$ cat src/rtl/actor_ctrl_pkg.sv
// Shared game definitions: movement/facing codes, map tile codes and the
// sprite transparency key, used by the player, monster and map blocks.
package actor_ctrl_pkg;

  typedef enum logic [2:0] {
    STOP  = 3'd0,
    UP    = 3'd1,
    DOWN  = 3'd2,
    LEFT  = 3'd3,
    RIGHT = 3'd4
  } move_state_e;

  typedef enum logic [2:0] {
    ROAD0  = 3'd0,
    ROAD1  = 3'd1,
    WALL   = 3'd2,
    STAIRS = 3'd3,
    WATER  = 3'd4,
    TREE   = 3'd5,
    DOOR   = 3'd6,
    LAVA   = 3'd7
  } tile_e;

  // Palette index treated as see-through when sprites are composited
  localparam logic [7:0] TRANSPARENT = 8'hE3;

  function automatic logic is_walkable(input logic [2:0] code);
    return (code == ROAD0) || (code == ROAD1) || (code == STAIRS);
  endfunction

endpackage

$ cat src/rtl/actor_hit_detect.sv
// Counts live monsters standing on the actor's tile while collisions are enabled.
module actor_hit_detect #(
  parameter int N_MONSTER = 4,
  parameter int CNT_W     = $clog2(N_MONSTER + 1)
) (
  input  logic [10*N_MONSTER-1:0] monster_r,
  input  logic [10*N_MONSTER-1:0] monster_c,
  input  logic [N_MONSTER-1:0]    monster_alive,
  input  logic                    hit_en,
  input  logic [9:0]              tile_r,
  input  logic [9:0]              tile_c,
  output logic [CNT_W-1:0]        touch_cnt
);

  // Sum of per-monster tile matches
  always_comb begin
    touch_cnt = '0;
    for (int unsigned i = 0; i < N_MONSTER; i++) begin
      if (hit_en && monster_alive[i] &&
          monster_r[10*i +: 10] == tile_r &&
          monster_c[10*i +: 10] == tile_c)
        touch_cnt = touch_cnt + CNT_W'(1);
    end
  end

endmodule

$ cat src/rtl/actor_ctrl.sv
// Player actor: tile-stepped movement with pixel-smooth animation, HP with
// post-hit immunity, healing and teleport.
module actor_ctrl #(
  parameter int N_MONSTER     = 4,
  parameter int HP_FULL       = 5,
  parameter int HP_W          = 5,
  parameter int DAMAGE        = 1,
  parameter int HEAL          = 1,
  parameter int INVULN_CYCLES = 4096,
  parameter int SPRITE_LEN    = 32,
  parameter int WALK_DELAY    = 5,
  parameter int START_R       = 3,
  parameter int START_C       = 3
) (
  input  logic                    clk_13,
  input  logic                    rst_n,
  input  logic                    up_pressed,
  input  logic                    down_pressed,
  input  logic                    left_pressed,
  input  logic                    right_pressed,
  output logic [9:0]              dest_r,
  output logic [9:0]              dest_c,
  input  logic [2:0]              dest_type,
  input  logic                    respawn,
  input  logic [9:0]              spawn_r,
  input  logic [9:0]              spawn_c,
  input  logic [10*N_MONSTER-1:0] monster_r,
  input  logic [10*N_MONSTER-1:0] monster_c,
  input  logic [N_MONSTER-1:0]    monster_alive,
  input  logic                    hit_en,
  input  logic                    heal,
  output logic [9:0]              tile_r,
  output logic [9:0]              tile_c,
  output logic [9:0]              pix_v,
  output logic [9:0]              pix_h,
  output logic [2:0]              facing,
  output logic [2:0]              move_stat,
  output logic [1:0]              anim_frame,
  output logic [HP_W-1:0]         hp,
  output logic                    alive,
  output logic                    invuln,
  output logic                    hit_pulse
);

  import actor_ctrl_pkg::*;

  localparam int MOVE_LEN = SPRITE_LEN << WALK_DELAY;
  localparam int MCW      = $clog2(MOVE_LEN);
  localparam int IVW      = $clog2(INVULN_CYCLES + 1);
  localparam int CNT_W    = $clog2(N_MONSTER + 1);

  move_state_e       state, state_n, facing_q, facing_n, req_dir;
  logic [9:0]        tile_r_q, tile_c_q, tile_r_n, tile_c_n;
  logic [9:0]        pix_v_q, pix_h_q, pix_v_n, pix_h_n;
  logic [MCW-1:0]    move_cnt, move_cnt_n;
  logic [HP_W-1:0]   hp_q, hp_n;
  logic [IVW-1:0]    invuln_cnt, invuln_n;
  logic              hit_pulse_q, hit_pulse_n;
  logic [CNT_W-1:0]  touch_cnt;
  logic [31:0]       dmg, hp_ext;
  logic              hit_w;

  actor_hit_detect #(
    .N_MONSTER (N_MONSTER),
    .CNT_W     (CNT_W)
  ) u_hit_detect (
    .monster_r     (monster_r),
    .monster_c     (monster_c),
    .monster_alive (monster_alive),
    .hit_en        (hit_en),
    .tile_r        (tile_r_q),
    .tile_c        (tile_c_q),
    .touch_cnt     (touch_cnt)
  );

  assign tile_r    = tile_r_q;
  assign tile_c    = tile_c_q;
  assign pix_v     = pix_v_q;
  assign pix_h     = pix_h_q;
  assign facing    = facing_q;
  assign move_stat = state;
  assign hp        = hp_q;
  assign alive     = (hp_q != '0);
  assign invuln    = (invuln_cnt != '0);
  assign hit_pulse = hit_pulse_q;

  // Direction request decode (up > down > left > right) and adjacent-tile query
  always_comb begin
    req_dir = STOP;
    if (state == STOP && alive) begin
      if (up_pressed)         req_dir = UP;
      else if (down_pressed)  req_dir = DOWN;
      else if (left_pressed)  req_dir = LEFT;
      else if (right_pressed) req_dir = RIGHT;
    end
    dest_r = tile_r_q;
    dest_c = tile_c_q;
    case (req_dir)
      UP:      dest_r = tile_r_q - 10'd1;
      DOWN:    dest_r = tile_r_q + 10'd1;
      LEFT:    dest_c = tile_c_q - 10'd1;
      RIGHT:   dest_c = tile_c_q + 10'd1;
      default: ;
    endcase
  end

  // Walk cycle: high half of the move count shows frame 2, low half frame 1
  always_comb begin
    if (state == STOP)          anim_frame = 2'd0;
    else if (move_cnt[MCW-1])   anim_frame = 2'd2;
    else                        anim_frame = 2'd1;
  end

  // Move FSM next state and position datapath; respawn overrides everything
  always_comb begin
    state_n    = state;
    facing_n   = facing_q;
    tile_r_n   = tile_r_q;
    tile_c_n   = tile_c_q;
    pix_v_n    = pix_v_q;
    pix_h_n    = pix_h_q;
    move_cnt_n = move_cnt;
    if (respawn) begin
      state_n    = STOP;
      tile_r_n   = spawn_r;
      tile_c_n   = spawn_c;
      pix_v_n    = 10'(spawn_r * SPRITE_LEN);
      pix_h_n    = 10'(spawn_c * SPRITE_LEN);
      move_cnt_n = '0;
    end else if (state == STOP) begin
      if (req_dir != STOP) begin
        facing_n = req_dir;
        if (is_walkable(dest_type)) begin
          state_n    = req_dir;
          tile_r_n   = dest_r;
          tile_c_n   = dest_c;
          move_cnt_n = MCW'(MOVE_LEN - 1);
        end
      end
    end else begin
      move_cnt_n = move_cnt - MCW'(1);
      if (move_cnt[WALK_DELAY-1:0] == '0) begin
        case (state)
          UP:      pix_v_n = pix_v_q - 10'd1;
          DOWN:    pix_v_n = pix_v_q + 10'd1;
          LEFT:    pix_h_n = pix_h_q - 10'd1;
          RIGHT:   pix_h_n = pix_h_q + 10'd1;
          default: ;
        endcase
      end
      // The final step lands on the tile origin exactly
      if (move_cnt == '0) begin
        state_n    = STOP;
        move_cnt_n = '0;
        pix_v_n    = 10'(tile_r_q * SPRITE_LEN);
        pix_h_n    = 10'(tile_c_q * SPRITE_LEN);
      end
    end
  end

  // HP update: saturating damage first, then heal capped at full
  always_comb begin
    dmg         = 32'(DAMAGE) * 32'(touch_cnt);
    hit_w       = (touch_cnt != '0) && (invuln_cnt == '0);
    hp_ext      = 32'(hp_q);
    hit_pulse_n = 1'b0;
    invuln_n    = invuln_cnt;
    if (invuln_cnt != '0)
      invuln_n = invuln_cnt - IVW'(1);
    if (hit_w) begin
      hp_ext      = (hp_ext > dmg) ? (hp_ext - dmg) : 32'd0;
      hit_pulse_n = 1'b1;
      invuln_n    = IVW'(INVULN_CYCLES);
    end
    if (heal && hp_q != '0) begin
      hp_ext = hp_ext + 32'(HEAL);
      if (hp_ext > 32'(HP_FULL))
        hp_ext = 32'(HP_FULL);
    end
    hp_n = HP_W'(hp_ext);
  end

  // State and datapath registers
  always_ff @(posedge clk_13 or negedge rst_n) begin
    if (!rst_n) begin
      state       <= STOP;
      facing_q    <= DOWN;
      tile_r_q    <= 10'(START_R);
      tile_c_q    <= 10'(START_C);
      pix_v_q     <= 10'(START_R * SPRITE_LEN);
      pix_h_q     <= 10'(START_C * SPRITE_LEN);
      move_cnt    <= '0;
      hp_q        <= HP_W'(HP_FULL);
      invuln_cnt  <= '0;
      hit_pulse_q <= 1'b0;
    end else begin
      state       <= state_n;
      facing_q    <= facing_n;
      tile_r_q    <= tile_r_n;
      tile_c_q    <= tile_c_n;
      pix_v_q     <= pix_v_n;
      pix_h_q     <= pix_h_n;
      move_cnt    <= move_cnt_n;
      hp_q        <= hp_n;
      invuln_cnt  <= invuln_n;
      hit_pulse_q <= hit_pulse_n;
    end
  end

endmodule

$ cat config.mk
export PLATFORM = asap7
export DESIGN_NAME = actor_ctrl
export DESIGN_NICKNAME = d
export VERILOG_FILES = /design/src/rtl/actor_ctrl_pkg.sv /design/src/rtl/actor_hit_detect.sv /design/src/rtl/actor_ctrl.sv
export SDC_FILE = /design/constraint.sdc
export NUM_CORES = 1
export LEC_CHECK = 0
export BUFFER_PORTS_ARGS = -buffer_cell BUFx4_ASAP7_75t_R
export CAP_MARGIN = 10
export CORE_ASPECT_RATIO = 1.4
export CORE_MARGIN = 2
export CORE_UTILIZATION = 35
export CORNER = TC
export CTS_CLUSTER_DIAMETER = 20
export DETAILED_ROUTE_END_ITERATION = 8
export GPL_TIMING_DRIVEN = 0
export PLACE_DENSITY = 0.66
export SETUP_SLACK_MARGIN = 2.0
export SYNTH_ARGS = -nofsm -noshare
export SYNTH_HDL_FRONTEND = slang
export SYNTH_SLANG_ARGS = --single-unit
$ cat constraint.sdc
# times in ps, capacitances in fF
create_clock -name clk_13 -period 690 [get_ports clk_13]
set_input_delay 69 -clock clk_13 [delete_from_list [all_inputs] [get_ports clk_13]]
set_output_delay 69 -clock clk_13 [all_outputs]
set_load 1 [all_outputs]
Word-level counts from Yosys, hierarchy flattened
Cells that the tools add are included.
{"block": "classes", "n_addsub": 15, "n_lt_le_gt_ge": 2, "eq_ne": 21, "muxes": 48, "n_bitwise": 1, "n_reduce_logical": 40}
{"operator": "$mux W10", "count": 21}
{"operator": "$eq A10 B10 Y1", "count": 8}
{"operator": "$pmux W10 S2", "count": 4}
{"operator": "$mux W32", "count": 2}
{"operator": "$sub A10 B1 Y10 const B", "count": 5}
{"operator": "$add A10 B1 Y10 const B", "count": 4}
{"operator": "$mux W3", "count": 13}
{"operator": "$add A32 B1 Y32 const B", "count": 1}
{"operator": "$gt A32 B3 Y1 const B", "count": 1}
{"operator": "$mux W13", "count": 2}
{"operator": "$eq A3 B2 Y1 const B", "count": 5}
{"operator": "$logic_and A1 B1 Y1", "count": 15}
{"operator": "$reduce_and A3 Y1", "count": 5}
{"operator": "$logic_not A13 Y1", "count": 1}
{"operator": "$reduce_bool A13 Y1", "count": 1}
{"operator": "$sub A13 B1 Y13 const B", "count": 1}
{"operator": "$reduce_bool A3 Y1", "count": 4}
{"operator": "$logic_not A10 Y1", "count": 1}
{"operator": "$mux W5", "count": 2}
{"operator": "$eq A3 B1 Y1 const B", "count": 3}
{"operator": "$reduce_bool A2 Y1", "count": 4}
{"operator": "$reduce_bool A4 Y1", "count": 2}
{"operator": "$add A3 B1 Y3 const B", "count": 2}
{"operator": "$eq A3 B3 Y1 const B", "count": 2}
{"operator": "13 further kinds", "count": 18}
{"block": "word_totals", "reg_bits": 75, "elab_cells": 137}

Longest topological paths before layout
Gate-level depths: netlist of the first run.
{"block": "depth", "ltp_word": 17, "ltp_mapped": 20}

Hierarchy
Synthesis of the first run repeated with hierarchy kept, for this count alone.
{"block": "hier_totals", "hier_cells": 774, "hier_area_um2": 102.935}
{"module": "actor_ctrl", "instances": 1, "cells_each": 637, "area_each_um2": 85.905, "seq_area_each_um2": 28.431}
{"module": "actor_hit_detect", "instances": 1, "cells_each": 137, "area_each_um2": 17.029, "seq_area_each_um2": 0.000}

Worst setup path after synthesis of the first run
No wires, ideal clock.
{"block": "synth_path", "path_kind": "reg2reg", "start": "register state[1], in the netlist move_stat[1]", "end": "register pix_v_q[9], in the netlist pix_v[9]", "arrival_ps": 643.2, "required_time_ps": 681.5, "path_slack_ps": 38.3, "stages_incl_launch_ff": 20, "period_less_slack_ps": 651.7, "cell_sequence": "DFFASRHQNx1 INVx1 AND3x1 INVx1 FAx1 INVx1 FAx1 FAx1 INVx1 FAx1 FAx1 INVx1 FAx1 AND4x1 AO21x1 XNOR2x2 OR2x2 OA211x2 AO21x1 AO21x1"}
{"block": "synth_between", "elab_chain_cells": 6}
{"item": "start, declared", "line": "actor_ctrl.sv:52", "text": "move_state_e state, state_n, facing_q, facing_n, req_dir;"}
{"item": "start signal, assigned", "line": "actor_ctrl.sv:197", "text": "state <= state_n;"}
{"item": "$eq A3 B2 Y1 / $eq A3 B1 Y1 (equally long branches)", "line": "actor_ctrl.sv:143", "text": "case (state)"}
{"item": "$pmux W10 S2", "line": "actor_ctrl.sv:143"}
{"item": "$mux W10", "line": "actor_ctrl.sv:142", "text": "if (move_cnt[WALK_DELAY-1:0] == '0) begin"}
{"item": "$mux W10", "line": "actor_ctrl.sv:152", "text": "if (move_cnt == '0) begin"}
{"item": "$mux W10", "line": "actor_ctrl.sv:130", "text": "end else if (state == STOP) begin"}
{"item": "$mux W10", "line": "actor_ctrl.sv:123", "text": "if (respawn) begin"}
{"item": "end signal, assigned", "line": "actor_ctrl.sv:190", "text": "pix_v_q <= 10'(START_R * SPRITE_LEN);"}
{"item": "end signal, assigned", "line": "actor_ctrl.sv:201", "text": "pix_v_q <= pix_v_n;"}
{"item": "end, declared", "line": "actor_ctrl.sv:54", "text": "logic [9:0] pix_v_q, pix_h_q, pix_v_n, pix_h_n;"}
Parallel ways exist; a longest one is shown, timed or not. The select of a mux whose other input is x is not followed.
A chain may end at the register's enable or synchronous reset.

Final worst setup path of the first run
{"block": "layout_path", "start": "register hp_q[1], in the netlist hp[1]", "end": "output dest_r[9]"}
{"block": "layout_between", "elab_chain_cells": 5}
{"item": "start, declared", "line": "actor_ctrl.sv:56", "text": "logic [HP_W-1:0] hp_q, hp_n;"}
{"item": "start signal, assigned", "line": "actor_ctrl.sv:193", "text": "hp_q <= HP_W'(HP_FULL);"}
{"item": "start signal, assigned", "line": "actor_ctrl.sv:204", "text": "hp_q <= hp_n;"}
{"item": "$reduce_bool A5 Y1 (*)", "line": "actor_ctrl.sv:83", "text": "assign alive = (hp_q != '0);"}
{"item": "$logic_and A1 B1 Y1 (*)", "line": "actor_ctrl.sv:90", "text": "if (state == STOP && alive) begin"}
{"item": "$mux W3 (*)", "line": "actor_ctrl.sv:90"}
{"item": "$eq A3 B2 Y1 / $eq A3 B1 Y1 (equally long branches)", "line": "actor_ctrl.sv:98", "text": "case (req_dir)"}
{"item": "$pmux W10 S2 (*)", "line": "actor_ctrl.sv:98"}
{"item": "end, declared", "line": "actor_ctrl.sv:21", "text": "output logic [9:0] dest_r,"}
Every way passes the cells marked *; elsewhere a longest branch is shown, timed or not.

==> results of run 1 <==
-- worst min-delay path by stage --
stage | start | endpoint | slack, ps | depth (start not counted)
after global routing | spawn_c[6] | tile_c[6] | 21 | 2
after detailed placement | pix_v[2] | pix_v[2] | 57 | 1
after floorplan | rst_n | facing[1] | 42 | 0
after CTS | spawn_c[6] | tile_c[6] | 24 | 2
after global placement | pix_h[1] | pix_h[1] | 56 | 1
final | spawn_c[6] | tile_c[6] | 26 | 2
-- power by group through the flow --
| stage | registers [mW] | clock network (mW) | logic, mW |
|---|---|---|---|
| after floorplan | 0.183 | 0 | 0.260 |
| after global placement | 0.188 | 0 | 0.360 |
| after detailed placement | 0.188 | 0 | 0.362 |
| after CTS | 0.185 | 0.0860 | 0.363 |
| after global routing | 0.187 | 0.0904 | 0.380 |
| final | 0.185 | 0.0853 | 0.363 |
-- flip-flops by register name, summed over array words and instances (netlist names) --
name,flops
pix_v,10
invuln_cnt,13
hit_pulse,1
hp,5
facing,3
move_stat,3
tile_c,10
move_cnt,10
tile_r,10
pix_h,10
-- placed cells by master, fill, tap and decap left out, drive strengths merged, types with 35 or more instances in the layout --
cell type    n
INV        105
BUF        259
NAND2       41
AND2        43
OA21        37
XNOR2       60
AO21        80
XOR2        35
NOR2        40
DFFASRHQN   75
TIEHI       75
-- critical path: cells and delay by family, from the launching register on --
kind / cells / cell delay [ps]
buffers and inverters: 4 / 94
DFF: 1 / 79
AOI/OAI and AO/OA: 1 / 22
and+or+nand+nor: 5 / 216
adders and majority gates: 2 / 75
xor gates and xnor gates: 1 / 30
-- cell type report --
class,count,area share
Inverter,102,0.0331
Multi-Input combinational cell,627,0.522
Buffer,48,0.0286
Tie cell,75,0.0236
Clock inverter,3,0.00189
Tap cell,152,0.0319
Timing Repair Buffer,198,0.145
Clock buffer,13,0.00965
Sequential cell,75,0.205
-- routing by layer --
metal,wire length [um],up-vias
M7,0,-
M6,0,0
M5,181,0
M4,490,105
M3,1780,665
M2,1220,5180
M1,-,3423
-- what timing repair did --
| item | CTS | global route |
|---|---|---|
| gates resized for setup | 1 | 2 |
| cloned | 0 | 0 |
| pin swaps | 1 | 1 |
| endpoints found under the setup margin | 3 | 3 |
| setup buffers | 3 | 4 |
-- through the flow --
| step | hold slack [ps] | power (mW) | std cells |
|---|---|---|---|
| after floorplan | 42.3 | 0.443 | 927 |
| after global placement | 56.5 | 0.547 | 1270 |
| after detailed placement | 57.0 | 0.550 | 1270 |
| after CTS | 24.0 | 0.634 | 1289 |
| after global routing | 21.0 | 0.657 | 1293 |
| final | 26.0 | 0.634 | 1293 |
-- cells by family after synthesis --
| family | share of synthesized area |
|---|---|
| XOR/XNOR | 0.140 |
| buffers and inverters | 0.0779 |
| AO/OA/AOI/OAI | 0.218 |
| adder cells (fa/ha/maj) | 0.0359 |
| flip-flops | 0.260 |
| AND/OR/NAND/NOR | 0.268 |
| other | 0.000399 |
==> Flow_metrics.wiki, run 1 <==
{| class="wikitable"
! Metric !! Value
|-
| Result of the run || finished clean
|-
| Final core utilization || 0.456
|-
| Per-instance average area after synthesis || 0.128 um2
|-
| Effective utilization at floorplan || 0.359
|-
| Drt wl/cell || 2.84 um
|-
| Global-route M2 utilization || 0.185
|-
| Final Hold Vio Count || 0
|-
| Total routing usage reported by global routing || 0.0914
|-
| Relative contribution of sequential cells to total power || 0.292
|-
| Register bit total from synthesis || 75
|-
| FMAX || 1520 MHz
|-
| Clock sinks || 75
|-
| Remaining routing DRC violations || 0
|-
| Most instantiated library cell after synthesis || INVx1
|-
| TritonCTS buffer count || 9
|-
| Die height || 24.9 um
|-
| Total negative slack || 0 ps
|-
| IO Count || 192
|-
| Reg-to-reg critical path endpoint || pix_v[9]
|-
| Static leakage power || 108 nW
|-
| Wire length of the first global-routing pass || 5270 um
|-
| Footprint of the multi-input gates || 72.5 um2
|-
| Global-route M3 utilization || 0.186
|-
| Clock network power share || 0.135
|-
| Count of synthesis-stage warnings from yosys || 1
|-
| Buffer levels on the longest clock path || 2
|-
| Number of routed nets with antenna violations || 0
|-
| Post-route minimum period || 658 ps
|-
| VDD IR-drop max || 0.00133 V
|-
| Top cells by count, synth || INVx1, AO21x1, DFFASRHQNx1
|-
| Area of placed instances || 137 um2
|-
| Cell-internal power || 387 uW
|-
| Overall routed net length || 3670 um
|-
| Fraction of final layout cells with drive strength greater than 1 || 0.445
|-
| RePlAce Congestion || 0.603
|-
| Die Outline Area || 472 um2
|-
| Power density cells || 4560 mW/mm2
|-
| Largest cells by area after synthesis || DFFASRHQNx1, XNOR2x2, AO21x1
|-
| Share of async-settable or async-resettable flops after synthesis || 1.00
|-
| Detail Placement HPWL || 3040 um
|-
| Final setup violation count || 0
|-
| Critical path capture point || dest_r[9]
|-
| CTS tree || done
|-
| Final worst clock skew || 4.96 ps
|-
| Share of total power consumed by net switching || 0.389
|-
| Synth-to-layout area growth || 26.9%
|-
| Logic pwr share || 0.573
|-
| Total of max-cap violations || 0
|-
| Number of diodes || 0
|-
| Min-delay worst type || in2reg
|-
| Detailed Route Iter0 Violations || 210
|-
| Worst Setup End Kind || output port
|-
| Element type at the critical path start || flop
|-
| Area of the mapped netlist || 110 um2
|-
| Count of H-tree levels built during CTS || 3
|-
| Die width || 18.9 um
|-
| Maximum number of pins on one net before global-route repair || 76
|-
| Portion of the clock cycle consumed by the worst path in the final layout || 0.953
|-
| Post-detailed-route via-to-cell ratio || 7.25
|-
| Port bufs || 191
|-
| Number of global-route vias before repair || 8762
|-
| Layer with the highest usage after global routing || M3
|-
| Required time reported for the critical path endpoint || 621 ps
|-
| Standard cell with the maximum stage delay on the critical path || DFFASRHQNx1
|-
| Psw || 247 uW
|-
| Slew at the pin closest to its max-slew limit || 251 ps
|-
| Pre-Repair DR Iteration Count || 4
|-
| Cell type with the highest aggregate area in the netlist || DFFASRHQNx1
|-
| Max-slew violations || 0
|-
| Number of nets in the finished design || 1270
|-
| Reg2Reg Setup Slack || 35 ps
|-
| Library cell used as clock root buffer || BUFx4
|-
| Clock latency of the later-clocked register in the worst-skew pair || 67 ps
|-
| Area share of the largest cell type after synthesis || 0.260
|-
| Launching element of the worst setup path || hp[1]
|-
| Filler Cells Inserted || 1650
|-
| Finished layout cell area || 139 um2
|-
| Clock transition time at the flip-flop clock pins of the worst setup and hold paths || 25 ps
|-
| Most used flip-flop cell after synthesis || DFFASRHQNx1
|-
| Final setup slack of the worst path || 32.4 ps
|-
| Startpoint of the worst-slack reg-to-reg timing path || move_stat[1]
|-
| Worst Setup Slack post-DPL || -12.8 ps
|-
| Synthesized netlist cell count || 853
|-
| Slew margin rel. || 0.216
|-
| GRT overflow || 0
|-
| Post-synthesis cell type count || 52
|-
| Largest fanout on the critical path || 11
|-
| Ordered list of cells on the worst path || AND5x2, OR2x6, OR3x1, BUFx3, FAx1, INVx1, FAx1, AND4x1, AND5x1, INVx1, AO21x1, XNOR2x2, BUFx4
|-
| Placeable core region || 305 um2
|-
| Arrival time of data at the critical path endpoint || 589 ps
|-
| Total number of vias || 9373
|-
| Classification of the worst setup path || reg2out
|-
| Number of cell rows || 76
|-
| Footprint of the flip-flops and latches || 28.4 um2
|-
| Largest stage delay, worst path || 79 ps
|-
| Hold_buf cts || 0
|-
| M4 layer usage reported by global route || 0.0450
|-
| Setup repair after global routing missed its margin || no
|-
| Proportion of synthesized chip area in sequential cells || 0.260
|-
| Reg2reg path depth || 19
|}
(Power assumes the default switching activity.)
==> run 2: changes to the inputs <==
CORE_UTILIZATION = 56   (was 35)
PLACE_DENSITY = 0.92   (was 0.66)
SYNTH_HIERARCHICAL = 1   (was default)
SYNTH_MINIMUM_KEEP_SIZE = 0   (was default)
==> Flow_metrics.wiki, run 2 <==
{| class="wikitable"
! Metric !! Value
|-
| Result of the run || finished clean (unchanged)
|-
| Worst Setup Slack post-DPL || -50.1 ps (was -12.8 ps)
|-
| Placeable core region || 178 um2 (was 305 um2)
|-
| Number of nets in the finished design || 1187 (was 1270)
|-
| Slew margin rel. || 0.179 (was 0.216)
|-
| Reg2reg path depth || 19 (unchanged)
|-
| Remaining routing DRC violations || 0 (unchanged)
|-
| Port bufs || 190 (was 191)
|-
| WP buf/inv || 5 (was 4)
|-
| Proportion of synthesized chip area in sequential cells || 0.276 (was 0.260)
|-
| Number of flip-flops under the largest register name || 13 (unchanged)
|-
| Largest fanout on the critical path || 6 (was 11)
|-
| GRT overflow || 0 (unchanged)
|-
| Standard cell with the maximum stage delay on the critical path || DFFASRHQNx1 (unchanged)
|-
| Synth-to-layout area growth || 28.2% (was 26.9%)
|-
| Required time reported for the critical path endpoint || 737 ps (was 621 ps)
|-
| Register bit total from synthesis || 75 (unchanged)
|-
| Buffer levels on the longest clock path || 2 (unchanged)
|-
| Levels on crit path || 19 (was 13)
|-
| Drt wl/cell || 2.43 um (was 2.84 um)
|-
| Number of cell rows || 58 (was 76)
|-
| Final Hold Vio Count || 0 (unchanged)
|-
| Area of the mapped netlist || 103 um2 (was 110 um2)
|-
| Hold Path Depth || 2 (unchanged)
|-
| Area of placed instances || 129 um2 (was 137 um2)
|-
| Total of max-cap violations || 0 (unchanged)
|-
| Cell type with the highest aggregate area in the netlist || DFFASRHQNx1 (unchanged)
|-
| Reg2Reg Setup Slack || 11 ps (was 35 ps)
|-
| Detail Placement HPWL || 2290 um (was 3040 um)
|-
| Final setup slack of the worst path || 10.8 ps (was 32.4 ps)
|-
| Count of H-tree levels built during CTS || 3 (unchanged)
|-
| Largest reg by FF count || invuln_cnt (unchanged)
|-
| Element type at the critical path start || flop (unchanged)
|-
| Ordered list of cells on the worst path || INVx2, INVx1, AOI22x1, AND4x1, AND5x1, AND4x1, FAx1, BUFx3, INVx1, AND5x1, XNOR2x1, INVx1, FAx1, MAJx2, NAND3x2, AND5x1, OR3x1, AND3x1, AO22x1 (was AND5x2, OR2x6, OR3x1, BUFx3, FAx1, INVx1, FAx1, AND4x1, AND5x1, INVx1, AO21x1, XNOR2x2, BUFx4)
|-
| Launching element of the worst setup path || tile_c[8] (was hp[1])
|-
| Critical path capture point || hp[1] (was dest_r[9])
|-
| Largest cells by area after synthesis || DFFASRHQNx1, XNOR2x2, INVx1 (was DFFASRHQNx1, XNOR2x2, AO21x1)
|-
| Arrival time of data at the critical path endpoint || 726 ps (was 589 ps)
|-
| Number of diodes || 0 (unchanged)
|-
| Max-slew violations || 0 (unchanged)
|-
| Number of global-route vias before repair || 8122 (was 8762)
|-
| Post-Place Cells || 1154 (was 1270)
|-
| Reg-to-reg critical path endpoint || hp[1] (was pix_v[9])
|-
| Post-route minimum period || 679 ps (was 658 ps)
|-
| Area share of the largest cell type after synthesis || 0.276 (was 0.260)
|-
| VDD IR-drop max || 0.00210 V (was 0.00133 V)
|-
| Number of routed nets with antenna violations || 0 (unchanged)
|-
| Clock latency of the later-clocked register in the worst-skew pair || 66 ps (was 67 ps)
|-
| Hold_buf cts || 0 (unchanged)
|-
| Filler Cells Inserted || 844 (was 1650)
|-
| Share of async-settable or async-resettable flops after synthesis || 1.00 (unchanged)
|-
| Layer with the highest usage after global routing || M3 (unchanged)
|-
| Classification of the worst setup path || reg2reg (was reg2out)
|-
| Clock transition time at the flip-flop clock pins of the worst setup and hold paths || 26 ps (was 25 ps)
|-
| Finished layout cell area || 132 um2 (was 139 um2)
|-
| Die Outline Area || 310 um2 (was 472 um2)
|-
| FMAX || 1470 MHz (was 1520 MHz)
|-
| Pre-Repair DR Iteration Count || 4 (unchanged)
|-
| Slew at the pin closest to its max-slew limit || 263 ps (was 251 ps)
|-
| Post-layout power || 862 uW (was 634 uW)
|-
| Layout Cells excl Fill || 1180 (was 1293)
|-
| Wire length the detailed router placed on M2 || 907 um (was 1220 um)
|-
| Final worst clock skew || 4.77 ps (was 4.96 ps)
|-
| Count of synthesis-stage warnings from yosys || 33 (was 1)
|-
| Most instantiated library cell after synthesis || INVx1 (unchanged)
|-
| Final core utilization || 0.740 (was 0.456)
|-
| Global-route M3 utilization || 0.229 (was 0.186)
|-
| Gate family responsible for the most delay along the worst path || simple AND/OR/NAND/NOR gates (unchanged)
|-
| Footprint of the flip-flops and latches || 28.4 um2 (unchanged)
|-
| Static leakage power || 103 nW (was 108 nW)
|-
| Clock sinks || 75 (unchanged)
|-
| Top cells by count, synth || INVx1, XNOR2x2, DFFASRHQNx1 (was INVx1, AO21x1, DFFASRHQNx1)
|-
| Worst Setup End Kind || flop (was output port)
|-
| Routed wire length on M3 || 1440 um (was 1780 um)
|-
| Most used flip-flop cell after synthesis || DFFASRHQNx1 (unchanged)
|-
| Global-route M2 utilization || 0.220 (was 0.185)
|-
| Detailed Route Iter0 Violations || 325 (was 210)
|-
| Per-instance average area after synthesis || 0.133 um2 (was 0.128 um2)
|-
| Most common cell after layout, fill and taps aside || BUFx4 (unchanged)
|-
| Final setup violation count || 0 (unchanged)
|-
| Post-detailed-route via-to-cell ratio || 7.32 (was 7.25)
|-
| Total routing usage reported by global routing || 0.109 (was 0.0914)
|-
| Portion of the clock cycle consumed by the worst path in the final layout || 0.984 (was 0.953)
|-
| Post-synthesis cell type count || 47 (was 52)
|-
| Wire length of the first global-routing pass || 4320 um (was 5270 um)
|-
| Synthesized netlist cell count || 774 (was 853)
|-
| Fraction of final layout cells with drive strength greater than 1 || 0.472 (was 0.445)
|-
| CTS tree || done (unchanged)
|-
| TritonCTS buffer count || 9 (unchanged)
|-
| Min-delay worst type || in2reg (unchanged)
|-
| Effective utilization at floorplan || 0.577 (was 0.359)
|-
| RePlAce Congestion || 0.581 (was 0.603)
|-
| Library cell used as clock root buffer || BUFx4 (unchanged)
|-
| Overall routed net length || 2860 um (was 3670 um)
|-
| Die height || 20.0 um (was 24.9 um)
|-
| IO Count || 192 (unchanged)
|-
| M4 layer usage reported by global route || 0.0342 (was 0.0450)
|-
| Startpoint of the worst-slack reg-to-reg timing path || tile_c[8] (was move_stat[1])
|-
| Footprint of the multi-input gates || 66.9 um2 (was 72.5 um2)
|-
| Power density cells || 6530 mW/mm2 (was 4560 mW/mm2)
|-
| Largest stage delay, worst path || 82 ps (was 79 ps)
|-
| Total number of vias || 8639 (was 9373)
|-
| Die width || 15.5 um (was 18.9 um)
|-
| Routed M4 length || 342 um (was 490 um)
|-
| Top library cells by usage in the layout, fill and taps aside || BUFx4, XNOR2x2, INVx1 (was BUFx4, INVx1, AO21x1)
|-
| Maximum number of pins on one net before global-route repair || 76 (unchanged)
|}
-- run 2: cell types whose count changed after synthesis, sizes merged, moves of 12 or more --
cell,change
NAND2,-12
XNOR2,+51
AO21,-26
OR3,-12
OR2,-15
OR4,-12
XOR2,-31
BUF,-14
-- run 2: how the worst min path moves through the flow --
stage                          from        end  slack [ps]
after floorplan               rst_n  facing[1]          42
after global placement    facing[1]  facing[1]          56
after detailed placement  facing[0]  facing[0]          57
after CTS                      heal      hp[3]          16
after global routing           heal      hp[3]          15
final                          heal      hp[3]          19
-- run 2: area by class of cell --
| cell class | count | area share |
|---|---|---|
| Sequential cell | 75 | 0.215 |
| Buffer | 34 | 0.0219 |
| Tie cell | 75 | 0.0249 |
| Inverter | 111 | 0.0389 |
| Clock inverter | 5 | 0.00331 |
| Timing Repair Buffer | 200 | 0.154 |
| Tap cell | 116 | 0.0256 |
| Multi-Input combinational cell | 553 | 0.507 |
| Clock buffer | 11 | 0.00961 |
-- run 2: cell families (layout without fill, tap and decap cells) --
| kind of cell | after synthesis | in the layout | synth area share |
|---|---|---|---|
| and+or+nand+nor | 236 | 236 | 0.228 |
| AOI/OAI and AO/OA | 189 | 189 | 0.214 |
| buffers and inverters | 145 | 361 | 0.0751 |
| xor gates and xnor gates | 115 | 115 | 0.180 |
| DFF | 75 | 75 | 0.276 |
| adders and majority gates | 13 | 13 | 0.0251 |
| other | 1 | 75 | 0.000425 |
-- run 2: routing by layer --
metal / vias to the layer above / part of all wire
M7: - / 0.0021
M6: 2 / 0
M5: 2 / 0.059
M4: 125 / 0.12
M3: 722 / 0.50
M2: 4642 / 0.32
M1: 3146 / -
-- run 2: power by group --
part	switching [mW]	internal (mW)	total, mW
registers	0.0537	0.172	0.226
clock network	0.0503	0.0367	0.0870
logic	0.253	0.296	0.549
-- run 2: what timing repair did --
| action | CTS | global route |
|---|---|---|
| resized for setup | 12 | 9 |
| setup buffers | 4 | 6 |
| endpoints found under the setup margin | 3 | 3 |
| pin swaps | 1 | 2 |
-- run 2: stage by stage --
step / TNS [ps] / hold slack [ps]
after floorplan: 0 / 42.3
after global placement: -116 / 56.3
after detailed placement: -125 / 57.2
after CTS: 0 / 15.7
after global routing: -0.210 / 15.3
final: 0 / 18.7
==> run 3: changes to the inputs <==
CORE_UTILIZATION = 60   (was 56)
PLACE_DENSITY = 0.95   (was 0.92)
clock period = 830 ps   (was 690 ps; I/O delays follow)
==> Flow_metrics.wiki, run 3 (same netlist as run 2, synthesis figures left out) <==
{| class="wikitable"
! Metric !! Value
|-
| Result of the run || finished clean (unchanged)
|-
| Setup repair after global routing missed its margin || no
|-
| Portion of the clock cycle consumed by the worst path in the final layout || 0.915 (was 0.984)
|-
| Count of H-tree levels built during CTS || 3 (unchanged)
|-
| Routed M4 length || 363 um (was 342 um)
|-
| Hold_buf cts || 0 (unchanged)
|-
| Static leakage power || 101 nW (was 103 nW)
|-
| Fraction of final layout cells with drive strength greater than 1 || 0.449 (was 0.472)
|-
| Number of flip-flops under the largest register name || 13 (unchanged)
|-
| Worst hold slack after final layout || 31.7 ps (was 18.7 ps)
|-
| Buffer levels on the longest clock path || 2 (unchanged)
|-
| Finished layout cell area || 131 um2 (was 132 um2)
|-
| Layout Cells excl Fill || 1166 (was 1180)
|-
| Reg2reg path depth || 17 (was 19)
|-
| Die Outline Area || 294 um2 (was 310 um2)
|-
| Die width || 15.1 um (was 15.5 um)
|-
| Number of global-route vias before repair || 8175 (was 8122)
|-
| Library cell used as clock root buffer || BUFx4 (unchanged)
|-
| Placeable core region || 167 um2 (was 178 um2)
|-
| Top library cells by usage in the layout, fill and taps aside || BUFx4, INVx1, XNOR2x2 (was BUFx4, XNOR2x2, INVx1)
|-
| Clock latency of the later-clocked register in the worst-skew pair || 66 ps (about the same)
|-
| Slew margin rel. || 0.205 (was 0.179)
|-
| Effective utilization at floorplan || 0.618 (was 0.577)
|-
| Detail Placement HPWL || 2280 um (was 2290 um)
|-
| Arrival time of data at the critical path endpoint || 809 ps (was 726 ps)
|-
| Classification of the worst setup path || reg2reg (unchanged)
|-
| Worst Setup End Kind || flop (unchanged)
|-
| Post-CTS Setup Bufs || 0 (was 4)
|-
| Final setup violation count || 0 (unchanged)
|-
| Overall routed net length || 2840 um (was 2860 um)
|-
| FMAX || 1320 MHz (was 1470 MHz)
|-
| GRT overflow || 0 (unchanged)
|-
| Standard cell with the maximum stage delay on the critical path || DFFASRHQNx1 (unchanged)
|-
| Min-delay worst type || in2reg (unchanged)
|-
| Largest reg by FF count || invuln_cnt (unchanged)
|-
| Post-route minimum period || 760 ps (was 679 ps)
|-
| Total number of vias || 8622 (was 8639)
|-
| Max-slew violations || 0 (unchanged)
|-
| TritonCTS buffer count || 9 (unchanged)
|-
| Final Hold Vio Count || 0 (unchanged)
|-
| Final worst clock skew || 5.92 ps (was 4.77 ps)
|-
| Detailed Route Iter0 Violations || 218 (was 325)
|-
| CTS tree || done (unchanged)
|-
| Total negative slack || 0 ps (unchanged)
|-
| VDD IR-drop max || 0.00301 V (was 0.00210 V)
|-
| Total routing usage reported by global routing || 0.113 (was 0.109)
|-
| RePlAce Congestion || 0.584 (was 0.581)
|-
| IO Count || 192 (unchanged)
|-
| Power density cells || 5440 mW/mm2 (was 6530 mW/mm2)
|-
| Total of max-cap violations || 0 (unchanged)
|-
| Post-layout power || 712 uW (was 862 uW)
|-
| Pre-Repair DR Iteration Count || 4 (unchanged)
|-
| Post-cts repair resize count || 0 (was 12)
|-
| Drt wl/cell || 2.44 um (was 2.43 um)
|-
| Post-Place Cells || 1150 (was 1154)
|-
| Number of cell rows || 56 (was 58)
|-
| Port bufs || 190 (unchanged)
|-
| Maximum number of pins on one net before global-route repair || 76 (unchanged)
|-
| Largest fanout on the critical path || 8 (was 6)
|-
| Wire length the detailed router placed on M2 || 876 um (was 907 um)
|-
| Most common cell after layout, fill and taps aside || BUFx4 (unchanged)
|-
| Element type at the critical path start || flop (unchanged)
|-
| Synth-to-layout area growth || 27.0% (was 28.2%)
|-
| Required time reported for the critical path endpoint || 879 ps (was 737 ps)
|-
| Number of nets in the finished design || 1177 (was 1187)
|-
| Post-detailed-route via-to-cell ratio || 7.39 (was 7.32)
|-
| Largest stage delay, worst path || 93 ps (was 82 ps)
|-
| Slew at the pin closest to its max-slew limit || 254 ps (was 263 ps)
|-
| Clock sinks || 75 (unchanged)
|-
| Number of diodes || 0 (unchanged)
|-
| Die height || 19.5 um (was 20.0 um)
|-
| Hold Path Depth || 2 (unchanged)
|-
| Wire length of the first global-routing pass || 4320 um (about the same)
|-
| Area of placed instances || 129 um2 (about the same)
|-
| Routed wire length on M3 || 1400 um (was 1440 um)
|-
| Clock transition time at the flip-flop clock pins of the worst setup and hold paths || 28 ps (was 26 ps)
|-
| Remaining routing DRC violations || 0 (unchanged)
|-
| Number of routed nets with antenna violations || 0 (unchanged)
|-
| Ordered list of cells on the worst path || INVx1, OA22x2, AND4x1, AND5x1, AND4x1, FAx1, INVx1, AND5x1, XNOR2x1, INVx1, FAx1, MAJx2, NAND3x1, AND5x1, OR3x1, AND3x1, AO22x1 (was INVx2, INVx1, AOI22x1, AND4x1, AND5x1, AND4x1, FAx1, BUFx3, INVx1, AND5x1, XNOR2x1, INVx1, FAx1, MAJx2, NAND3x2, AND5x1, OR3x1, AND3x1, AO22x1)
|}
-- run 3: layer usage --
layer | GRT usage | share of wire
M4 | 0.0344 | 0.13
M7 | 0.00191 | 0.0018
M6 | 0 | 0
M5 | 0.0511 | 0.068
M3 | 0.232 | 0.49
M2 | 0.234 | 0.31
-- run 3: path summary, 6_finish.rpt --
path / from / slack [ps] / end
max in group asynchronous: rst_n / 665 / hp[0]
worst max-delay path: tile_r[0] / 70 / hp[1]
worst max register to register: tile_r[0] / 70 / hp[1]
worst min register to register: facing[0] / 58 / facing[0]
worst min-delay path: heal / 32 / hp[3]
min in group asynchronous: rst_n / 43 / tile_c[2]
-- run 3: stage by stage --
stage           util  setup slack (ps)
3_5_place_dp   0.773              77.9
5_1_grt        0.785              52.4
3_3_place_gp   0.773              89.9
6_report       0.785              70.3
2_1_floorplan      -               155
4_1_cts        0.785              75.4
-- run 3: power breakdown --
part	switching [mW]	total [mW]	internal [mW]	leakage, nW
Combinational	0.206	0.450	0.243	85.9
Sequential	0.0466	0.190	0.143	12.8
Clock	0.0442	0.0720	0.0278	2.02
-- run 3: worst max-delay path: cells and delay by family (launching register included) --
family | cells | cell delay [ps]
compound gates | 2 | 68
xor+xnor | 1 | 19
fa+ha+maj | 3 | 161
buf+inv | 3 | 116
flops | 1 | 93
simple gates | 8 | 281
-- run 3: cell type report --
class,count,area [um2]
plain buffers,34,2.87
clock buffers,10,1.09
clock inverters,6,0.787
fillers,771,35.9
inverters,111,4.86
multi-input cells,553,66.7
flip-flops and latches,75,28.4
well taps,112,3.27
tie cells,75,3.28
repair buffers,190,19.4
